==> src/rtl/uart_pkg.sv <==
// Shared definitions for the UART transmit and receive paths: 8N1 framing
// constants, serialiser state encoding and the baud divisor arithmetic.
package uart_pkg;

  // 8N1 framing.
  localparam int unsigned DATA_BITS = 8;
  localparam int unsigned STOP_BITS = 1;

  // Serialiser state encoding, kept as plain constants so older tools and the
  // receive path can share the same values.
  typedef logic [1:0] uart_state_t;

  localparam uart_state_t StIdle  = 2'd0;
  localparam uart_state_t StStart = 2'd1;
  localparam uart_state_t StData  = 2'd2;
  localparam uart_state_t StStop  = 2'd3;

  // Clock cycles per bit, rounded to the nearest integer.
  function automatic int unsigned baud_div(input int unsigned clk_hz,
                                           input int unsigned baud);
    return (clk_hz + baud / 2) / baud;
  endfunction

endpackage

==> src/rtl/sync_fifo.sv <==
// Single-clock FIFO with first-word-fall-through read data. Pointers carry one
// extra wrap bit so that full and empty can be told apart without a counter.
module sync_fifo #(
  parameter int unsigned WIDTH = 8,
  parameter int unsigned DEPTH = 16
) (
  input  logic                     clk_i,
  input  logic                     rst_i,
  input  logic                     push_i,
  input  logic [WIDTH-1:0]         wdata_i,
  input  logic                     pop_i,
  output logic [WIDTH-1:0]         rdata_o,
  output logic                     full_o,
  output logic                     empty_o,
  output logic [$clog2(DEPTH):0]   level_o
);

  localparam int unsigned AW = $clog2(DEPTH);

  if (DEPTH < 2 || (DEPTH & (DEPTH - 1)) != 0) begin : gen_depth_check
    $error("sync_fifo: DEPTH must be a power of two and at least 2");
  end

  logic [WIDTH-1:0] mem_q [DEPTH];
  logic [AW:0]      wptr_q, wptr_d;
  logic [AW:0]      rptr_q, rptr_d;
  logic             push_en;
  logic             pop_en;

  // Pushes into a full FIFO and pops from an empty one are dropped here so the
  // pointers can never cross.
  assign push_en = push_i && !full_o;
  assign pop_en  = pop_i && !empty_o;

  assign empty_o = (wptr_q == rptr_q);
  assign full_o  = (wptr_q[AW] != rptr_q[AW]) && (wptr_q[AW-1:0] == rptr_q[AW-1:0]);
  assign level_o = wptr_q - rptr_q;
  assign rdata_o = mem_q[rptr_q[AW-1:0]];

  // Pointer next-state: advance on accepted push/pop, wrapping naturally.
  always_comb begin
    wptr_d = wptr_q;
    rptr_d = rptr_q;
    if (push_en) begin
      wptr_d = wptr_q + 1'b1;
    end
    if (pop_en) begin
      rptr_d = rptr_q + 1'b1;
    end
  end

  // Pointer registers; reset empties the FIFO without touching storage.
  always_ff @(posedge clk_i) begin
    if (rst_i) begin
      wptr_q <= '0;
      rptr_q <= '0;
    end else begin
      wptr_q <= wptr_d;
      rptr_q <= rptr_d;
    end
  end

  // Storage write; contents are don't-care until the write pointer passes them.
  always_ff @(posedge clk_i) begin
    if (push_en) begin
      mem_q[wptr_q[AW-1:0]] <= wdata_i;
    end
  end

endmodule

==> src/rtl/uart_tx_fifo.sv <==
// Buffered 8N1 UART transmitter. Bytes arrive on a valid/ready stream, are
// queued in a sync_fifo and serialised back-to-back at CLOCK_FREQUENCY /
// BAUD_RATE cycles per bit. The line output is registered so it never glitches.
module uart_tx_fifo
  import uart_pkg::*;
#(
  parameter int unsigned CLOCK_FREQUENCY = 24000000,
  parameter int unsigned BAUD_RATE       = 115200,
  parameter int unsigned FIFO_DEPTH      = 16
) (
  input  logic                          clock,
  input  logic                          reset,
  input  logic [7:0]                    data_i,
  input  logic                          valid_i,
  output logic                          ready_o,
  output logic                          tx_o,
  output logic                          busy_o,
  output logic [$clog2(FIFO_DEPTH):0]   level_o
);

  localparam int unsigned Div  = baud_div(CLOCK_FREQUENCY, BAUD_RATE);
  localparam int unsigned CntW = $clog2(Div);
  localparam int unsigned BitW = $clog2(DATA_BITS);

  localparam logic [CntW-1:0] DivMax   = CntW'(Div - 1);
  localparam logic [BitW-1:0] LastData = BitW'(DATA_BITS - 1);
  localparam logic [BitW-1:0] LastStop = BitW'(STOP_BITS - 1);

  if (Div < 4) begin : gen_div_check
    $error("uart_tx_fifo: CLOCK_FREQUENCY / BAUD_RATE must be at least 4");
  end

  // FIFO interface.
  logic                        fifo_push;
  logic                        fifo_pop;
  logic [7:0]                  fifo_rdata;
  logic                        fifo_full;
  logic                        fifo_empty;
  logic [$clog2(FIFO_DEPTH):0] fifo_level;

  // Serialiser state.
  uart_state_t          state_q, state_d;
  logic [CntW-1:0]      baud_cnt_q, baud_cnt_d;
  logic [BitW-1:0]      bit_idx_q, bit_idx_d;
  logic [DATA_BITS-1:0] shift_q, shift_d;
  logic                 tx_q, tx_d;
  logic                 line_busy_q, line_busy_d;
  logic                 bit_end;

  assign fifo_push = valid_i && !fifo_full;

  sync_fifo #(
    .WIDTH (8),
    .DEPTH (FIFO_DEPTH)
  ) u_fifo (
    .clk_i   (clock),
    .rst_i   (reset),
    .push_i  (fifo_push),
    .wdata_i (data_i),
    .pop_i   (fifo_pop),
    .rdata_o (fifo_rdata),
    .full_o  (fifo_full),
    .empty_o (fifo_empty),
    .level_o (fifo_level)
  );

  assign bit_end = (baud_cnt_q == DivMax);

  // Serialiser next-state: baud counting, bit sequencing and FIFO pops.
  always_comb begin
    state_d    = state_q;
    baud_cnt_d = baud_cnt_q;
    bit_idx_d  = bit_idx_q;
    shift_d    = shift_q;
    fifo_pop   = 1'b0;

    if (state_q != StIdle) begin
      baud_cnt_d = bit_end ? '0 : baud_cnt_q + 1'b1;
    end

    case (state_q)
      StIdle: begin
        if (!fifo_empty) begin
          fifo_pop   = 1'b1;
          shift_d    = fifo_rdata;
          bit_idx_d  = '0;
          baud_cnt_d = '0;
          state_d    = StStart;
        end
      end
      StStart: begin
        if (bit_end) begin
          state_d = StData;
        end
      end
      StData: begin
        if (bit_end) begin
          shift_d = shift_q >> 1;
          if (bit_idx_q == LastData) begin
            bit_idx_d = '0;
            state_d   = StStop;
          end else begin
            bit_idx_d = bit_idx_q + 1'b1;
          end
        end
      end
      StStop: begin
        if (bit_end) begin
          if (bit_idx_q != LastStop) begin
            bit_idx_d = bit_idx_q + 1'b1;
          end else if (!fifo_empty) begin
            // Chain straight into the next frame: no idle bit between frames.
            fifo_pop  = 1'b1;
            shift_d   = fifo_rdata;
            bit_idx_d = '0;
            state_d   = StStart;
          end else begin
            bit_idx_d = '0;
            state_d   = StIdle;
          end
        end
      end
      default: begin
        state_d = StIdle;
      end
    endcase
  end

  // Line level decoded from the current state; registered one cycle later so
  // every bit still lasts exactly Div cycles on the wire.
  always_comb begin
    case (state_q)
      StStart: tx_d = 1'b0;
      StData:  tx_d = shift_q[0];
      default: tx_d = 1'b1;
    endcase
    // Tracks the registered line so busy covers the last stop bit on the wire.
    line_busy_d = (state_q != StIdle);
  end

  // Serialiser registers; reset aborts any frame and forces the line idle.
  always_ff @(posedge clock) begin
    if (reset) begin
      state_q     <= StIdle;
      baud_cnt_q  <= '0;
      bit_idx_q   <= '0;
      shift_q     <= '0;
      tx_q        <= 1'b1;
      line_busy_q <= 1'b0;
    end else begin
      state_q     <= state_d;
      baud_cnt_q  <= baud_cnt_d;
      bit_idx_q   <= bit_idx_d;
      shift_q     <= shift_d;
      tx_q        <= tx_d;
      line_busy_q <= line_busy_d;
    end
  end

  assign ready_o = !fifo_full;
  assign tx_o    = tx_q;
  assign level_o = fifo_level;
  assign busy_o  = !fifo_empty || (state_q != StIdle) || line_busy_q;

endmodule

==> config.mk <==
export PLATFORM = ihp-sg13g2
export DESIGN_NAME = uart_tx_fifo
export DESIGN_NICKNAME = d
export VERILOG_FILES = /design/src/rtl/uart_pkg.sv /design/src/rtl/sync_fifo.sv /design/src/rtl/uart_tx_fifo.sv
export SDC_FILE = /design/constraint.sdc
export NUM_CORES = 1
export LEC_CHECK = 0
export ABC_AREA = 1
export ABC_CLOCK_PERIOD_IN_PS = 3250
export BUFFER_PORTS_ARGS = -buffer_cell sg13g2_buf_2
export CAP_MARGIN = 20
export CORE_MARGIN = 20
export CORE_UTILIZATION = 59
export CTS_BUF_LIST = sg13g2_buf_4 sg13g2_buf_8
export DETAILED_ROUTE_END_ITERATION = 10
export MAX_ROUTING_LAYER = Metal4
export PLACE_DENSITY = 0.9
export SLEW_MARGIN = 20
export SYNTH_ARGS = -nofsm -noshare
export SYNTH_HDL_FRONTEND = slang
export SYNTH_SLANG_ARGS = --single-unit
==> constraint.sdc <==
create_clock -name clock -period 3.25 [get_ports clock]
set_input_delay 0.65 -clock clock [delete_from_list [all_inputs] [get_ports clock]]
set_output_delay 0.65 -clock clock [all_outputs]
set_load 0.1 [all_outputs]
==> results of run 1 <==
-- critical path, stage by stage, from the launching register on --
cell	delay, ps
dfrbpq_1	260
xnor2_1	240
nand2_1	110
o21ai_1	80
nand2_1	90
o21ai_1	80
a21oi_1	110
xnor2_1	100
buf_2	240
-- logic make-up (layout without fill, tap and decap cells) --
kind of cell    Yosys count  in the layout  share of synthesized area
compound gates          199            199                     0.1178
other cells               1            165                  0.0004693
xor+xnor                 11             11                    0.01032
simple gates            489            489                     0.2630
flops                   165            165                     0.5226
buf+inv                 169            268                    0.08576
-- through the flow --
step	instance area [sq um]	util
2_1_floorplan	16660	-
3_3_place_gp	16730	0.6532
3_5_place_dp	16730	0.6532
4_1_cts	17910	0.6994
5_1_grt	17910	0.6994
6_report	17910	0.6994
-- synthesized netlist by cell type, drive strengths merged --
| library cell | instances |
|---|---|
| xnor2 | 7 |
| a221oi | 1 |
| dfrbpq | 165 |
| nand2b | 36 |
| nand3b | 8 |
| xor2 | 4 |
| a21oi | 47 |
| a22oi | 3 |
| o21ai | 148 |
| buf | 62 |
| nor3 | 18 |
| nand2 | 269 |
| nor2 | 64 |
| inv | 107 |
| nand3 | 86 |
| tiehi | 1 |
| nor2b | 8 |
-- state kept, by name, summed over array words and instances, names as in the netlist, named ones only --
signal / flops
baud_cnt_q: 8
bit_idx_q: 3
line_busy_q: 1
shift_q: 8
state_q: 2
tx_o: 1
u_fifo.mem_q: 128
u_fifo.rptr_q: 5
u_fifo.wptr_q: 5
-- final cells by class --
class	count	area, sq um	area share
tie	165	1198	0.06687
timing repair buffer	107	809.2	0.04519
clock buffer	49	1156	0.06454
sequential	165	8083	0.4514
multi-input combinational	699	6049	0.3378
inverter	107	586.1	0.03273
clock inverter	5	27.22	0.001520
-- how the worst max path moves through the flow --
stage	startpoint	endpoint	slack, ps	depth (start not counted)
floorplan	u_fifo.wptr_q[1]	level_o[4]	1210	8
global placement	u_fifo.wptr_q[1]	busy_o	1440	7
detailed placement	u_fifo.wptr_q[1]	busy_o	1380	7
CTS	u_fifo.wptr_q[1]	level_o[4]	980	8
global route	u_fifo.wptr_q[1]	level_o[4]	790	8
finish	u_fifo.wptr_q[1]	level_o[4]	960	8
-- power groups by stage --
stage | clock [mW] | combinational [mW] | sequential (mW)
detailed placement | 0 | 1.04 | 3.17
floorplan | 0 | 0.800 | 3.14
global route | 1.81 | 1.17 | 3.17
CTS | 1.72 | 1.05 | 3.15
finish | 1.72 | 1.07 | 3.15
global placement | 0 | 1.00 | 3.16
-- routing by layer --
layer | share of wire | GRT usage | wire length (um)
Metal5 | 0 | - | 0
Metal4 | 0.053 | 0.002905 | 1527
Metal3 | 0.42 | 0.1421 | 12140
Metal2 | 0.53 | 0.2411 | 15240
==> impl_results.md, run 1 <==
* Outcome: finished with violations
* Failing checks: fanout limit
* Vias/cell at 5.726
* Num CTS Buffers at 49
* Non-filler cells, final at 1297
* First-pass GRT wire length at 45500 um
* Largest net degree at the start of global routing at 17
* Most frequent cells in the layout: 224 x nand2_1, 165 x dfrbpq_1, 165 x tiehi
* GRT Util Overall at 0.1299
* CP Launch Type: flip-flop
* Core ar. at 25600 sq um
* Cell Area, Synth at 15470 sq um
* Fillcell total at 1207
* Worst skew pair latency at 310 ps
* Die Wd at 201.9 um
* Die ar. at 40770 sq um
* Min-delay worst type: reg -> reg
* Average instance area after synthesis at 14.96 sq um
* 1st-iter DRT viols at 572
* Clk_skew at 25.00 ps
* Clock power frac at 0.289
* Place WS at 1382 ps
* Reg2reg setup slack at 1540 ps
* Max Slew Vio Count at 0
* CP arrival at 1640 ps
* Ant. Diodes at 0
* Post CTS Setup Buffer Count at 0
* # IOs at 19
* Worst VDD drop at 4640 uV
* Critical path peak fanout at 6
* Fmax at 0.4371 GHz
* Max-cap violations at 0
* Total power draw at 5.944 mW
* Share of the synthesized area in the top cell type at 0.5226
* Yosys warnings at 1
* CTS Root Cell: buf_8
* Post-CTS Resized at 0
* Wire per inst at 22.29 um
* Flop pwr share at 0.530
* Layout area overhead at 15.79%
* Max clock buf depth at 3
* Pins over their fanout limit at 1
* Mapped Cells at 1034
* Port bufs at 18
* Fraction of layout cells with a size suffix above 1 at 0.09483
* RR Startpoint: u_fifo.wptr_q[1]
* Min Hold Slack at 287.1 ps
* Area leader, netlist: dfrbpq_1
* Worst-path clk slew at 30 ps
* Final ANT Viol Nets at 0
* Rows at 42
* Layout net count at 1305
* Switch share at 0.2459
* P per Cell Area at 331.9 nW/um^2
* Final min period at 2288 ps
* Htree depth at 5
* TritonCTS clock tree: built
* Sequential fraction of the synthesis area at 0.5226
* Crit Path Class: reg -> out
* Logic pwr share at 0.181
* Slew @ Worst Pin at 394.5 ps
* # setup viols final at 0
* Setup ws final at 962.0 ps
* Design internal power at 4.482 mW
* Reg2Reg Capture Point: u_fifo.mem_q[13][1]
* Die span in y at 201.9 um
* Slew headroom at 0.8426
* Tap cells at 0
* Post-DP HPWL at 21310 um
* Leakage power figure at 572.8 nW
* Hold Crit Start: baud_cnt_q[7]
* Initial antenna violation count at 0
* Total gr overflow at 0
* Clk sinks at 165
* Yosys reg bits at 165
* Commonest non-fill, non-tap cell in the layout: nand2_1
* Crit path required time at 2600 ps
* Vias at 7426
* WHS Path Cells at 1
* Crit share post-route at 0.7040
* CP endpoint kind: primary output
* Worst hold path endpoint: baud_cnt_q[7]
* Dpl cells at 1243
* CTS Hold Bufs at 0
* Gpl congestion at 0.6044
* Drt drc at 0
* Initial core utilization at 0.6040
* Net Switching at 1.462 mW
* WL final at 28910 um
* RSZ-0062 raised after global routing: false
* Fin. Hold Viols at 0
* R2R cell count at 11
* TNS Setup at 0 ps
* Synth area leaders: dfrbpq_1 52%, nand2_1 11%, o21ai_1 8.7%
* Drt first pass iters at 5
* Vias in the first global route at 7206
* Post-synth cell types at 25
(Power assumes the default switching activity.)
==> inputs of run 2 (changes only) <==
Settings changed: ABC_CLOCK_PERIOD_IN_PS 3250 to 2230.
Clock period 3.25 ns to 2.23 ns, I/O delays scaled along.
==> run 2 against run 1 <==
Against the previous run: the flow still finishes with violations (fanout limit); power grew 45%; die area is the same; highest routed layer unchanged; wire length shrank 0.31%; count of clock-buffer cells in the layout is the same; sequential power grew 46%; via count shrank 1.0%; largest cell class unchanged; cell area grew 0.12%; global-route usage grew 0.062 points; non-clock buffer count grew 3.
==> impl_results.md, run 2 (synthesis gave the netlist of run 1 again) <==
* Fraction of layout cells with a size suffix above 1 at 0.09462 (-0.0002188)
* Vias/cell at 5.654 (-1.3%)
* Post-DP HPWL at 21250 um (-0.26%)
* RSZ-0062 raised after global routing: false
* Pins over their fanout limit at 1 (unchanged)
* TNS Setup at 0 ps (unchanged)
* GRT Util Overall at 0.1305 (+0.0006206)
* CTS Root Cell: buf_8
* Drt first pass iters at 5 (unchanged)
* Layout area overhead at 15.93%
* Die Wd at 201.9 um (unchanged)
* Rows at 42 (unchanged)
* Initial antenna violation count at 0 (unchanged)
* RR Startpoint: u_fifo.wptr_q[1]
* Worst skew pair latency at 310 ps (about the same)
* Non-filler cells, final at 1300 (+0.23%)
* P per Cell Area at 481.9 nW/um^2 (+45%)
* DR WL Metal4 at 1635 um (+7.1%)
* Num CTS Buffers at 49 (unchanged)
* Worst-path clk slew at 30 ps (about the same)
* Total gr overflow at 0 (unchanged)
* Initial core utilization at 0.6040 (unchanged)
* Clk_skew at 7.706 ps (-17.29 ps)
* Max clock buf depth at 3 (unchanged)
* Crit share post-route at 0.8855
* Final ANT Viol Nets at 0 (unchanged)
* WL final at 28820 um (-0.31%)
* Fin. Hold Viols at 0 (unchanged)
* Largest register FFs at 128 (unchanged)
* Vias in the first global route at 7124 (-1.1%)
* TritonCTS clock tree: built
* CP arrival at 1530 ps (-110 ps)
* Min-delay worst type: reg -> reg
* Hold Crit Start: u_fifo.mem_q[13][3]
* Fin area at 17930 sq um (+0.12%)
* CP endpoint kind: primary output
* Die span in y at 201.9 um (unchanged)
* Largest net degree at the start of global routing at 17 (unchanged)
* Gpl congestion at 0.6183 (+2.3%)
* Die ar. at 40770 sq um (unchanged)
* Wire per inst at 22.17 um (-0.54%)
* Ant. Diodes at 0 (unchanged)
* Most frequent cells in the layout: 224 x nand2_1, 165 x dfrbpq_1, 165 x tiehi
* Crit Path Class: reg -> out
* Placed instance area at 16750 sq um (+0.13%)
* Htree depth at 5 (unchanged)
* Critical Path Start: u_fifo.wptr_q[1]
* # IOs at 19 (unchanged)
* First-pass GRT wire length at 45850 um (+0.78%)
* Outcome: finished with violations
* Port bufs at 18 (unchanged)
* Max-cap violations at 0 (unchanged)
* Commonest non-fill, non-tap cell in the layout: nand2_1
* Failing checks: fanout limit
* Leakage power figure at 577.9 nW (+0.89%)
* CTS Hold Bufs at 0 (unchanged)
* Slew headroom at 0.8264 (-0.01626)
* Worst VDD drop at 9282 uV (+100%)
* Metal2 Routed Length at 15230 um (about the same)
* Slew @ Worst Pin at 435.3 ps (+40.76 ps)
* Tap cells at 0 (unchanged)
* Core ar. at 25600 sq um (unchanged)
* Drt drc at 0 (unchanged)
* Final min period at 1975 ps
* Layout net count at 1308 (+0.23%)
* Post-CTS Resized at 0 (unchanged)
* Post CTS Setup Buffer Count at 0 (unchanged)
* Final Util at 0.7003 (+0.0008500)
* Fmax at 0.5064 GHz
* CP Launch Type: flip-flop
* Metal3 Wirelength at 11960 um (-1.5%)
* Crit path required time at 1780 ps (-820 ps)
* Max layer used: Metal4
* Vias at 7350 (-1.0%)
* Max Slew Vio Count at 0 (unchanged)
* Dpl cells at 1246 (+0.24%)
* # setup viols final at 0 (unchanged)
* Critical path peak fanout at 7 (+1)
* 1st-iter DRT viols at 482 (-16%)
* Clk sinks at 165 (unchanged)
[run 2: worst max-delay path: stages, from the launching register on]
cell	delay, ps
dfrbpq_1	250
xnor2_1	210
nand2_2	90
nor2_2	90
nand3_1	140
inv_1	170
nand2b_1	80
buf_2	200
[run 2: worst paths after layout]
path,end,cells past startpoint,slack (ps)
worst min register to register,u_fifo.mem_q[13][3],2,290
worst min-delay path,u_fifo.mem_q[13][3],2,290
worst max-delay path,busy_o,7,260
worst max register to register,u_fifo.mem_q[13][2],11,540
[run 2: layer usage]
metal / up-vias / global-route usage
Metal2: 3284 / 0.2427
Metal4: 0 / 0.003658
Metal5: - / -
Metal3: 253 / 0.1418
Metal1: 3813 / -
[run 2: area by class of cell]
class	instances	area, sq um
clock buffers	49	1156
multi-input cells	699	6049
clock inverters	5	27.22
tie cells	165	1198
inverters	107	586.1
flip-flops and latches	165	8083
repair buffers	110	831.0
fillers	1182	7675
[run 2: report_power, final]
group / switching [mW] / total [mW] / internal, mW
clock: 0.887 / 2.50 / 1.61
sequential: 0.148 / 4.60 / 4.45
combinational: 1.07 / 1.54 / 0.470
total: 2.11 / 8.64 / 6.53
[run 2: through the flow]
| step | setup WS (ps) | hold slack, ps | power (mW) |
|---|---|---|---|
| 2_1_floorplan | 392.1 | 263.3 | 5.749 |
| 3_3_place_gp | 631.7 | 274.9 | 6.077 |
| 3_5_place_dp | 584.7 | 279.1 | 6.132 |
| 4_1_cts | 243.7 | 287.8 | 8.635 |
| 5_1_grt | 90.02 | 298.5 | 8.973 |
| 6_report | 255.3 | 285.2 | 8.641 |
